[src/rtl/alu_result_serializer_pkg.sv]
// alu_ser_pkg: shared definitions for the ALU result serializer.
//   - state_e     : FSM state encoding (S_IDLE/S_START/S_DATA/S_PARITY/S_STOP)
//   - START_BIT, STOP_BIT, IDLE_LEVEL : serial line levels
//   - cnt_w()     : counter width helper that never returns zero
package alu_ser_pkg;

  localparam logic START_BIT  = 1'b0;
  localparam logic STOP_BIT   = 1'b1;
  localparam logic IDLE_LEVEL = 1'b1;

  typedef enum logic [2:0] {
    S_IDLE   = 3'd0,
    S_START  = 3'd1,
    S_DATA   = 3'd2,
    S_PARITY = 3'd3,
    S_STOP   = 3'd4
  } state_e;

  // A divide-by-1 counter still needs one bit of storage.
  function automatic int cnt_w(input int n);
    return (n > 1) ? $clog2(n) : 1;
  endfunction

endpackage

[src/rtl/alu_result_serializer_baud_tick_gen.sv]
// baud_tick_gen: bit-period timer for the serializer.
//   Counts 0..BAUD_DIV-1 while en_i is high and pulses tick_o on the last
//   cycle of each bit period. Dropping en_i clears the count, so every frame
//   starts with a full-length first bit.
// Ports:
//   clock   in  system clock, rising edge
//   resetn  in  asynchronous active-low reset
//   en_i    in  count enable (frame in progress)
//   tick_o  out last cycle of the current bit period
module baud_tick_gen
  import alu_ser_pkg::*;
#(
  parameter int BAUD_DIV = 4
) (
  input  logic clock,
  input  logic resetn,
  input  logic en_i,
  output logic tick_o
);

  localparam int            CW   = cnt_w(BAUD_DIV);
  localparam logic [CW-1:0] LAST = CW'(BAUD_DIV - 1);

  logic [CW-1:0] cnt_q, cnt_d;

  always_comb begin
    cnt_d = '0;
    if (en_i) cnt_d = (cnt_q == LAST) ? '0 : cnt_q + CW'(1);
  end

  always_ff @(posedge clock or negedge resetn) begin
    if (!resetn) cnt_q <= '0;
    else         cnt_q <= cnt_d;
  end

  assign tick_o = en_i && (cnt_q == LAST);

endmodule

[src/rtl/alu_result_serializer.sv]
// alu_result_serializer: 1-wire transmitter for ALU result words.
//   Accepts one DATA_W word over valid/ready and sends
//   start(0), data LSB-first, [even parity], stop(1), each bit held BAUD_DIV
//   cycles. One word in flight; in_valid while busy is ignored.
//   Optional parity bit: define ALU_SER_PARITY_EN.
// Ports:
//   clock     in  system clock, rising edge
//   resetn    in  asynchronous active-low reset (aborts a frame, no done)
//   in_valid  in  in_data holds a word to send
//   in_ready  out block can accept a word this cycle (= ~busy)
//   in_data   in  word to send, sampled on accept
//   tx_out    out serial line, idles high
//   busy      out frame in progress
//   done      out one-cycle pulse in the first idle cycle after stop
// All outputs come straight from flops; tx/busy are computed from the
// next state so the line changes in the cycle right after the accept edge.
module alu_result_serializer
  import alu_ser_pkg::*;
#(
  parameter int DATA_W   = 8,
  parameter int BAUD_DIV = 4
) (
  input  logic              clock,
  input  logic              resetn,
  input  logic              in_valid,
  output logic              in_ready,
  input  logic [DATA_W-1:0] in_data,
  output logic              tx_out,
  output logic              busy,
  output logic              done
);

  localparam int            BW       = cnt_w(DATA_W);
  localparam logic [BW-1:0] LAST_BIT = BW'(DATA_W - 1);

  state_e            state_q, state_d;
  logic [DATA_W-1:0] shift_q, shift_d;
  logic [BW-1:0]     bit_q, bit_d;
  logic              tx_q, tx_d;
  logic              busy_q, busy_d;
  logic              done_q, done_d;
  logic              tick;
  logic              accept;
`ifdef ALU_SER_PARITY_EN
  logic              par_q, par_d;
`endif

  baud_tick_gen #(.BAUD_DIV(BAUD_DIV)) u_baud (
    .clock  (clock),
    .resetn (resetn),
    .en_i   (busy_q),
    .tick_o (tick)
  );

  assign accept = in_valid && !busy_q;

  // Next state, shift register and bit counter.
  always_comb begin
    state_d = state_q;
    shift_d = shift_q;
    bit_d   = bit_q;
    done_d  = 1'b0;
`ifdef ALU_SER_PARITY_EN
    par_d   = par_q;
`endif
    case (state_q)
      S_IDLE: begin
        if (accept) begin
          state_d = S_START;
          shift_d = in_data;
          bit_d   = '0;
`ifdef ALU_SER_PARITY_EN
          // Captured up front since the shift register is consumed in DATA.
          par_d   = ^in_data;
`endif
        end
      end
      S_START: if (tick) state_d = S_DATA;
      S_DATA: begin
        if (tick) begin
          shift_d = shift_q >> 1;
          if (bit_q == LAST_BIT) begin
            bit_d = '0;
`ifdef ALU_SER_PARITY_EN
            state_d = S_PARITY;
`else
            state_d = S_STOP;
`endif
          end else begin
            bit_d = bit_q + BW'(1);
          end
        end
      end
`ifdef ALU_SER_PARITY_EN
      S_PARITY: if (tick) state_d = S_STOP;
`endif
      S_STOP: begin
        if (tick) begin
          state_d = S_IDLE;
          done_d  = 1'b1;
        end
      end
      default: state_d = S_IDLE;
    endcase
  end

  // Registered outputs, looked up from the next state.
  always_comb begin
    tx_d = IDLE_LEVEL;
    case (state_d)
      S_START:  tx_d = START_BIT;
      S_DATA:   tx_d = shift_d[0];
`ifdef ALU_SER_PARITY_EN
      S_PARITY: tx_d = par_d;
`endif
      S_STOP:   tx_d = STOP_BIT;
      default:  tx_d = IDLE_LEVEL;
    endcase
    busy_d = (state_d != S_IDLE);
  end

  always_ff @(posedge clock or negedge resetn) begin
    if (!resetn) begin
      state_q <= S_IDLE;
      shift_q <= '0;
      bit_q   <= '0;
      tx_q    <= IDLE_LEVEL;
      busy_q  <= 1'b0;
      done_q  <= 1'b0;
    end else begin
      state_q <= state_d;
      shift_q <= shift_d;
      bit_q   <= bit_d;
      tx_q    <= tx_d;
      busy_q  <= busy_d;
      done_q  <= done_d;
    end
  end

`ifdef ALU_SER_PARITY_EN
  always_ff @(posedge clock or negedge resetn) begin
    if (!resetn) par_q <= 1'b0;
    else         par_q <= par_d;
  end
`endif

  assign tx_out   = tx_q;
  assign busy     = busy_q;
  assign in_ready = ~busy_q;
  assign done     = done_q;

endmodule

[config.mk]
export PLATFORM = ihp-sg13g2
export DESIGN_NAME = alu_result_serializer
export DESIGN_NICKNAME = d
export VERILOG_FILES = /design/src/rtl/alu_result_serializer_pkg.sv /design/src/rtl/alu_result_serializer_baud_tick_gen.sv /design/src/rtl/alu_result_serializer.sv
export SDC_FILE = /design/constraint.sdc
export NUM_CORES = 1
export LEC_CHECK = 0
export BUFFER_PORTS_ARGS = -buffer_cell sg13g2_buf_2
export CAP_MARGIN = 5
export CELL_PAD_IN_SITES_DETAIL_PLACEMENT = 1
export CELL_PAD_IN_SITES_GLOBAL_PLACEMENT = 2
export CORE_MARGIN = 20
export CORE_UTILIZATION = 39
export CTS_CLUSTER_DIAMETER = 50
export CTS_CLUSTER_SIZE = 4
export DETAILED_ROUTE_END_ITERATION = 7
export GPL_TIMING_DRIVEN = 1
export PLACE_DENSITY = 0.9
export SETUP_SLACK_MARGIN = 0.5
export SLEW_MARGIN = 20
export SYNTH_ARGS = -nofsm -noshare
export SYNTH_HDL_FRONTEND = slang
export SYNTH_SLANG_ARGS = --single-unit
[constraint.sdc]
create_clock -name clock -period 1.6 [get_ports clock]
set_input_delay 0.24 -clock clock [delete_from_list [all_inputs] [get_ports clock]]
set_output_delay 0.24 -clock clock [all_outputs]
set_load 0.01 [all_outputs]
==> metrics.cfg, run 1 <==
[status]
status = finished clean

[floorplan]
taps = 0
die_y_um = 103.6
start_util_pct = 41.19
rows = 16
core-area_mm2 = 0.003832
die_area_mm2 = 0.01074
io_pins = 15
die_w_um = 103.6

[clock_tree]
clock_latency_ns = 0.19
cts_buffer_depth = 2
root_buffer = buf_2
cts_tree = built
clk_pin_slew_ns = 0.06
htree_levels = 2
cts_sinks = 19
cts_buffers = 5

[run]
cap_violations = 0

[cells_and_area]
antenna_cells = 0
final.fill_count = 275
layout_common_cells = buf_2 (21), dfrbpq_1 (17), nand2_1 (14)
instances_no_fill = 116
syn2layout_area_growth_pct = 15.75
layout-drive-gt1-share_pct = 25.00
finalNetCount = 128
final_common_cell = buf_2

[sta]
rsz0062_at_grt = no
skew_ns = 0.007989
setup_tns_ns = 0
fanout_violations = 0
slew-limit-headroom_pct = 90.89
period_share_pct = 63.86
hold_viol = 0
fmax_mhz = 978.7
slew_viol_final = 0
setup_viol = 0
whs_ns = 0.2425
worst_slew_pin_slew_ns = 0.2283
min_period_ns = 1.022

[setup_path]
worstSetupPathType = reg2reg
critPathLaunchType = flop
r2r_cells = 6
arrival_ns = 1.10
r2r-end = tx_out
end_kind = flop
critPathMaxStageDelay_ns = 0.23
rrSetupSlack_ns = 0.58
r2r-start = state_q[1]
worstPathRequired_ns = 1.68
crit_path_cell_trace = nor4_1 > and2_2 > buf_2 > a21oi_1 > nor2_1 > a21o_1
worstPathMaxFanout = 8
cp_slowest_cell = dfrbpq_2

[power]
p_leak_nw = 120.9
total_power_mw = 1.415
vdd_drop_max_mv = 3.630
powerDensity_mw_per_mm2 = 774.5

[logic_synthesis]
yosys_warnings = 1
syn_area_mm2 = 0.001579
synth_area_leaders = dfrbpq_1 (59%), nand2_1 (6.4%), a22oi_1 (5.5%)
yosysSeqAreaShare_pct = 58.98
synth_nets = 100
yosys.area.top_type = dfrbpq_1
synth_top_cell_area_share_pct = 58.98
ys_types = 23
synthCells = 89
synth.avg_cell_area_um2 = 17.74
ys_ff_latch = 19

[drt]
via_count = 704
wirelength_mm = 2.882
dr.pass1.iters = 4
vias_per_cell = 6.069
post_drt_wl_per_cell_um = 24.84
drtIter0Drc = 29
antenna_left = 0
drc = 0

[grt]
grtUsageTotal_pct = 4.277
grt_max_degree = 9
first_global_vias = 764
overflow = 0
antenna_found_initial = 0
grt_first_pass_wirelength_mm = 4.888

[hold_path]
min_to = shift_q[7]
hp-start = in_data[7]
min_path_type = in2reg
whs_path_depth = 3

[placed_design]
placed_cells = 106
io_buffers = 14
dp_hpwl_mm = 2.212
gp_congestion = 0.4904

==> how the worst max path moves through the flow <==
stage | slack, ns | startpoint | to | depth (start not counted)
after floorplan | 0.50 | busy | bit_q[1] | 5
after global routing | 0.47 | busy | tx_out | 6
final | 0.58 | state_q[1] | tx_out | 6
after detailed placement | 0.44 | busy | bit_q[0] | 5
after CTS | 0.50 | state_q[1] | bit_q[0] | 5
after global placement | 0.45 | busy | bit_q[0] | 5
==> worst max-delay path: cells and delay by family, from the launching register on <==
family                 cells  cell delay [ns]
buffers and inverters      1             0.13
and+or+nand+nor            3             0.40
AOI/OAI and AO/OA          2             0.14
DFF                        1             0.23
==> state kept, by name, summed over array words and instances, names as in the netlist <==
signal        count
shift_q           8
bit_q             3
state_q           3
u_baud.cnt_q      2
busy              1
done              1
tx_out            1
==> logic make-up after synthesis <==
group	count (synthesis)	synth area share (%)
multiplexers	1	1.265
flip-flops	19	58.98
buffers and inverters	9	4.139
AND/OR/NAND/NOR	39	21.61
XOR/XNOR	1	0.9197
AO/OA/AOI/OAI	20	13.09
==> repair_timing <==
action	4_1_cts	5_1_grt
resized for setup	1	5
setup buffers	1	3
setup endpoints to repair	9	11
hold buffers	0	0
pin swaps	1	3
==> layout make-up <==
type | instances | area [um2] | area share [%]
multi-input cells | 61 | 589.7 | 32.27
inverters | 6 | 32.66 | 1.787
clock inverters | 1 | 5.443 | 0.2979
repair buffers | 24 | 219.5 | 12.02
flip-flops and latches | 19 | 934.4 | 51.14
clock buffers | 5 | 45.36 | 2.483
==> metal layers <==
metal   global-route usage (%)  vias to the layer above  wire, um  part of all wire [%]
Metal1                       -                      373         -                     -
Metal2                   11.86                      321      1662                    58
Metal3                   6.047                       10      1182                    41
Metal4                       0                        0        37                   1.3
Metal5                       0                        -         0                     0
==> power by group <==
group | switching, mW | internal (mW)
Sequential | 0.0675 | 0.871
Clock | 0.101 | 0.0640
Combinational | 0.161 | 0.150
==> synthesized netlist by cell type <==
master,n
o21ai_1,5
a21oi_1,4
nand2b_1,6
a22oi_1,8
inv_1,6
dfrbpq_1,19
nand3b_1,1
and2_1,2
nand2_1,14
nor3_2,1
or4_1,1
nor4_1,1
a21o_1,3
and3_1,1
nor2_2,1
xnor2_1,1
buf_4,1
nand3_1,2
nor2b_1,1
nor3_1,2
nor2_1,6
buf_2,2
mux2_2,1
==> metrics by stage <==
stage	area (um2)	setup slack (ns)	util, %
floorplan	1579	0.5014	-
global placement	1716	0.4508	44.79
detailed placement	1716	0.4436	44.79
CTS	1776	0.5039	46.35
global route	1827	0.4696	47.68
finish	1827	0.5782	47.68
Note: power is estimated with default switching activity, not from simulation.
==> inputs of run 2 (changes only) <==
Settings changed: CORE_UTILIZATION 39 to 37, PLACE_DENSITY 0.9 to 0.87.
Clock period 1.6 ns to 1 ns, I/O delays scaled along.
==> run 2 against run 1 <==
  * Final cell count rose by 16%
  * Die area rose by 3.3%
  * Critical endpoint is now shift_q[2]
  * Routed wire length is 12% higher
  * Register-to-register slack worse by 0.56 ns
==> metrics.cfg, run 2 (synthesis results as in run 1) <==
[status]
status = finished clean  ; unchanged

[clock_tree]
clk_pin_slew_ns = 0.06  ; about the same
htree_levels = 2  ; unchanged
cts_buffers = 5  ; unchanged
cts_tree = built  ; unchanged
cts_buffer_depth = 2  ; unchanged
root_buffer = buf_2  ; unchanged
clock_latency_ns = 0.20  ; was 0.19 ns
cts_sinks = 19  ; unchanged

[drt]
vias_per_cell = 5.694  ; was 6.069
drc = 0  ; unchanged
post_drt_wl_per_cell_um = 24.15  ; was 24.84 um
wirelength_mm = 3.236  ; was 2.882 mm
dr.pass1.iters = 4  ; unchanged
drtIter0Drc = 33  ; was 29
antenna_left = 0  ; unchanged
via_count = 763  ; was 704

[cells_and_area]
finalNetCount = 144  ; was 128
antenna_cells = 0  ; unchanged
seq_area_um2 = 936.2  ; was 934.4 um2
layout-drive-gt1-share_pct = 35.82  ; was 25.00%
instances_no_fill = 134  ; was 116
syn2layout_area_growth_pct = 28.97  ; was 15.75%
multi_input_area_um2 = 626.0  ; was 589.7 um2
largest-register = shift_q  ; unchanged
final.fill_count = 283  ; was 275
largest_register_ffs = 8  ; unchanged
layout_common_cells = buf_2 (29), dfrbpq_1 (16), buf_1 (15)  ; was buf_2 (21), dfrbpq_1 (17), nand2_1 (14)
reg_top3 = shift_q x8, bit_q x3, state_q x3  ; unchanged
final_common_cell = buf_2  ; unchanged

[floorplan]
taps = 0  ; unchanged
die_w_um = 105.3  ; was 103.6 um
core-area_mm2 = 0.003919  ; was 0.003832 mm2
die_area_mm2 = 0.01109  ; was 0.01074 mm2
start_util_pct = 40.28  ; was 41.19%
die_y_um = 105.3  ; was 103.6 um
rows = 16  ; unchanged
io_pins = 15  ; unchanged

[setup_path]
critPathMaxStageDelay_ns = 0.21  ; was 0.23 ns
endpoint = shift_q[2]  ; was tx_out
worstSetupPathType = reg2reg  ; unchanged
cp_slowest_cell = nor3_2  ; was dfrbpq_2
end_kind = flop  ; unchanged
rrSetupSlack_ns = 0.02  ; was 0.58 ns
r2r_cells = 6  ; unchanged
crit_cells = 6  ; unchanged
r2r-end = shift_q[2]  ; was tx_out
critPathLaunchType = flop  ; unchanged
crit_path_frequent_cell = nand2_1
crit_path_cell_trace = nand3_1 > nor3_2 > nor2_2 > buf_2 > nand2_1 > nand2_1  ; was nor4_1 > and2_2 > buf_2 > a21oi_1 > nor2_1 > a21o_1
arrival_ns = 1.07  ; was 1.10 ns
crit_buf_inv = 1  ; unchanged
worstPathMaxFanout = 6  ; was 8
r2r-start = u_baud.cnt_q[1]  ; was state_q[1]
critical_path.startpoint = u_baud.cnt_q[1]  ; was state_q[1]
cpLargestDelayFamily = simple AND/OR/NAND/NOR gates  ; unchanged
worstPathRequired_ns = 1.09  ; was 1.68 ns

[sta]
worst_slack_ns = 0.01893  ; was 0.5782 ns
skew_ns = 0.004468  ; was 0.007989 ns
setup_tns_ns = 0  ; unchanged
fmax_mhz = 1019  ; was 978.7 MHz
slew_viol_final = 0  ; unchanged
setup_viol = 0  ; unchanged
min_period_ns = 0.9811  ; was 1.022 ns
worst_slew_pin_slew_ns = 0.1912  ; was 0.2283 ns
hold_viol = 0  ; unchanged
fanout_violations = 0  ; unchanged
slew-limit-headroom_pct = 92.37  ; was 90.89%
rsz0062_at_grt = yes  ; was no
period_share_pct = 98.11  ; was 63.86%

[grt]
grt_max_degree = 9  ; unchanged
grt_first_pass_wirelength_mm = 4.838  ; was 4.888 mm
grtUsageTotal_pct = 4.288  ; was 4.277%
first_global_vias = 806  ; was 764
antenna_found_initial = 0  ; unchanged
overflow = 0  ; unchanged

[power]
vdd_drop_max_mv = 10.13  ; was 3.630 mV
p_leak_nw = 113.7  ; was 120.9 nW
powerDensity_mw_per_mm2 = 1227  ; was 774.5 mW/mm2

[run]
cap_violations = 0  ; unchanged

[placed_design]
gp_congestion = 0.5072  ; was 0.4904
place_ws_ns = -0.01356  ; was 0.4436 ns
placed_cells = 114  ; was 106
dp_hpwl_mm = 2.318  ; was 2.212 mm
io_buffers = 14  ; unchanged

[hold_path]
min_path_type = in2reg  ; unchanged

run 2: changes by cell type in the layout (fill, tap and decap cells not counted), sizes merged:
cell,before,now
buf,29,47
run 2: timing repair:
item                       in CTS  in global routing
setup endpoints to repair      22                 23
pin swaps                       7                  7
setup buffers                   6                  6
gates resized for setup        14                 10
hold buffers                    0                  0
run 2: worst min-delay path by stage:
stage | start | endpoint | slack (ns) | cells after the start
global placement | shift_q[4] | shift_q[4] | 0.29 | 2
global route | in_data[4] | shift_q[4] | 0.12 | 3
CTS | in_data[4] | shift_q[4] | 0.14 | 3
finish | in_data[4] | shift_q[4] | 0.14 | 3
detailed placement | shift_q[2] | shift_q[2] | 0.29 | 2
floorplan | resetn | bit_q[0] | 0.25 | 0
run 2: tightest hold or removal path, delay by kind of cell:
family,cells,cell delay (ns)
AOI/OAI and AO/OA,1,0.06
buffers and inverters,1,0.05
and+or+nand+nor,1,0.03
run 2: area by class of cell:
type	instances	area share [%]
Sequential cell	19	45.99
Clock buffer	7	2.941
Clock inverter	1	0.2674
Timing Repair Buffer	40	18.36
Inverter	6	1.693
Multi-Input combinational cell	61	30.75
run 2: per-stage QoR:
stage | hold slack (ns) | utilization [%] | power, mW | instance area (um2)
2_1_floorplan | 0.2470 | - | 1.851 | 1602
3_3_place_gp | 0.2865 | 45.56 | 2.016 | 1785
3_5_place_dp | 0.2929 | 45.56 | 2.035 | 1785
4_1_cts | 0.1363 | 49.72 | 2.444 | 1949
5_1_grt | 0.1164 | 51.94 | 2.627 | 2036
6_report | 0.1431 | 51.94 | 2.499 | 2036
run 2: power breakdown:
part           internal, mW  total [mW]  switching, mW
combinational         0.359       0.704          0.345
clock                 0.125       0.308          0.183
sequential             1.39        1.49         0.0923
run 2: per-layer routing:
metal | GRT usage, % | routed length [um]
Metal5 | 0 | 0
Metal4 | 0 | 26
Metal3 | 6.673 | 1348
Metal2 | 11.06 | 1861
==> inputs of run 3 (changes only) <==
==> constraint.sdc (replaced) <==
create_clock -name clock -period 1 [get_ports clock]
set_input_delay 0.05 -clock clock [delete_from_list [all_inputs] [get_ports clock]]
set_output_delay 0.05 -clock clock [all_outputs]
set_load 0.01 [all_outputs]
==> run 3 against run 2 <==
  * First-iteration DRC count increased by 100%
  * Clock power grew 2%
  * Via count up 0.79%
  * Total power increased by 4.5%
  * Sequential power hardly changed
  * Sequential share of layout area shrank 1.3 points
  * Setup slack worse by 0.016 ns
  * Core utilization is 1.6 points higher
  * Die area unchanged
  * Register-to-register slack lost 0.02 ns
  * Non-clock buffer count grew 1
  * Worst hold slack worse by 0.10 ns
  * Largest cell class unchanged
==> metrics.cfg, run 3 (synthesis results as in run 1) <==
[sta]
hold_viol = 0  ; unchanged
skew_ns = 0.002282  ; was 0.004468 ns
setup_viol = 0  ; unchanged
fanout_violations = 0  ; unchanged
setup_tns_ns = 0  ; unchanged
period_share_pct = 99.71  ; was 98.11%
slew_viol_final = 0  ; unchanged
slew-limit-headroom_pct = 91.95  ; was 92.37%
rsz0062_at_grt = yes  ; unchanged
worst_slew_pin_slew_ns = 0.2018  ; was 0.1912 ns
min_period_ns = 0.9971  ; was 0.9811 ns
fmax_mhz = 1003  ; was 1019 MHz
whs_ns = 0.03870  ; was 0.1431 ns
worst_slack_ns = 0.002851  ; was 0.01893 ns

[drt]
dr.pass1.iters = 4  ; unchanged
via_count = 769  ; was 763
post_drt_wl_per_cell_um = 25.78  ; was 24.15 um
metal4WireLength_um = 55  ; was 26 um
drc = 0  ; unchanged
wirelength_mm = 3.480  ; was 3.236 mm
drt-metal2-wl_mm = 2.027  ; was 1.861 mm
drtIter0Drc = 66  ; was 33
wl_metal3_mm = 1.397  ; was 1.348 mm
antenna_left = 0  ; unchanged
vias_per_cell = 5.696  ; was 5.694

[hold_path]
min_path_type = in2reg  ; unchanged
min_to = shift_q[7]  ; was shift_q[4]
hp-start = in_data[7]  ; was in_data[4]
whs_path_depth = 3  ; unchanged

[floorplan]
start_util_pct = 40.28  ; unchanged
taps = 0  ; unchanged
die_w_um = 105.3  ; unchanged
io_pins = 15  ; unchanged
die_area_mm2 = 0.01109  ; unchanged
core-area_mm2 = 0.003919  ; unchanged
rows = 16  ; unchanged
die_y_um = 105.3  ; unchanged

[cells_and_area]
largest_register_ffs = 8  ; unchanged
layout-drive-gt1-share_pct = 42.22  ; was 35.82%
reg_top3 = shift_q x8, bit_q x3, state_q x3  ; unchanged
final_core_util_pct = 53.56  ; was 51.94%
instances_no_fill = 135  ; was 134
seq_area_um2 = 938.0  ; was 936.2 um2
multi_input_area_um2 = 665.9  ; was 626.0 um2
finalNetCount = 145  ; was 144
layout_common_cells = buf_2 (24), buf_1 (19), dfrbpq_1 (15)  ; was buf_2 (29), dfrbpq_1 (16), buf_1 (15)
fin_area_mm2 = 0.002099  ; was 0.002036 mm2
final_common_cell = buf_2  ; unchanged
final.fill_count = 267  ; was 283
syn2layout_area_growth_pct = 32.99  ; was 28.97%
largest-register = shift_q  ; unchanged
antenna_cells = 0  ; unchanged

[power]
p_leak_nw = 112.4  ; was 113.7 nW
vdd_drop_max_mv = 8.685  ; was 10.13 mV
powerDensity_mw_per_mm2 = 1244  ; was 1227 mW/mm2
total_power_mw = 2.611  ; was 2.499 mW

[clock_tree]
root_buffer = buf_2  ; unchanged
cts_tree = built  ; unchanged
cts_buffers = 5  ; unchanged
clk_pin_slew_ns = 0.06  ; about the same
cts_buffer_depth = 2  ; unchanged
cts_sinks = 19  ; unchanged
cts_hold_buf = 0  ; unchanged
htree_levels = 2  ; unchanged
clock_latency_ns = 0.20  ; about the same

[run]
cap_violations = 0  ; unchanged

[grt]
first_global_vias = 805  ; was 806
antenna_found_initial = 0  ; unchanged
grt_max_degree = 9  ; unchanged
overflow = 0  ; unchanged
grtUsageTotal_pct = 4.662  ; was 4.288%
grt_first_pass_wirelength_mm = 5.227  ; was 4.838 mm

[setup_path]
critPathLaunchType = flop  ; unchanged
rrSetupSlack_ns = 0.003  ; was 0.02 ns
worstPathRequired_ns = 1.09  ; about the same
r2r_cells = 6  ; unchanged
r2r-end = shift_q[5]  ; was shift_q[2]
worstSetupPathType = reg2reg  ; unchanged
arrival_ns = 1.09  ; was 1.07 ns
r2r-start = u_baud.cnt_q[0]  ; was u_baud.cnt_q[1]
worstPathMaxFanout = 7  ; was 6
end_kind = flop  ; unchanged

[placed_design]
gp_congestion = 0.5068  ; was 0.5072
placed_area_mm2 = 0.001784  ; was 0.001785 mm2
place_ws_ns = 0.02011  ; was -0.01356 ns
dp_hpwl_mm = 2.296  ; was 2.318 mm
io_buffers = 14  ; unchanged
placed_cells = 114  ; unchanged

[status]
status = finished clean  ; unchanged

==> run 3: cell count changes in the layout (fill, tap and decap cells not counted), sizes merged <==
cell,delta
buf,+1
==> run 3: worst max-delay path by stage <==
| stage | from | to | slack, ns | cells past startpoint |
|---|---|---|---|---|
| final | u_baud.cnt_q[0] | shift_q[5] | 0.003 | 6 |
| after global routing | u_baud.cnt_q[0] | shift_q[6] | -0.05 | 6 |
| after CTS | busy | tx_out | 0.05 | 5 |
| after detailed placement | busy | tx_out | 0.02 | 5 |
| after global placement | state_q[1] | tx_out | 0.04 | 5 |
| after floorplan | busy | bit_q[1] | -0.06 | 5 |
==> run 3: layout make-up <==
cell class / count / area share, %
flip-flops and latches: 19 / 44.68
multi-input cells: 61 / 31.72
repair buffers: 41 / 18.84
clock buffers: 7 / 2.852
inverters: 6 / 1.642
clock inverters: 1 / 0.2593
==> run 3: per-layer routing <==
metal	track usage (%)	vias up	share of wire, %
Metal1	-	408	-
Metal2	12.31	345	58
Metal3	7.039	16	40
Metal4	0	0	1.6
Metal5	0	-	0
==> run 3: timing repair <==
item | CTS | global route
hold endpoints to repair | 0 | 0
resized for setup | 18 | 18
setup buffers | 6 | 7
endpoints found under the setup margin | 22 | 23
pin swaps | 7 | 10
==> run 3: power breakdown <==
group | internal [mW] | switching [mW]
sequential | 1.39 | 0.105
combinational | 0.415 | 0.384
clock | 0.125 | 0.187
total | 1.93 | 0.677
==> run 3: worst max-delay path, stage by stage, from the launching register on <==
cell	delay, ns
dfrbpq_2	0.21
nand3_1	0.13
nor3_2	0.20
buf_1	0.14
buf_8	0.09
a22oi_1	0.07
nand2_2	0.04
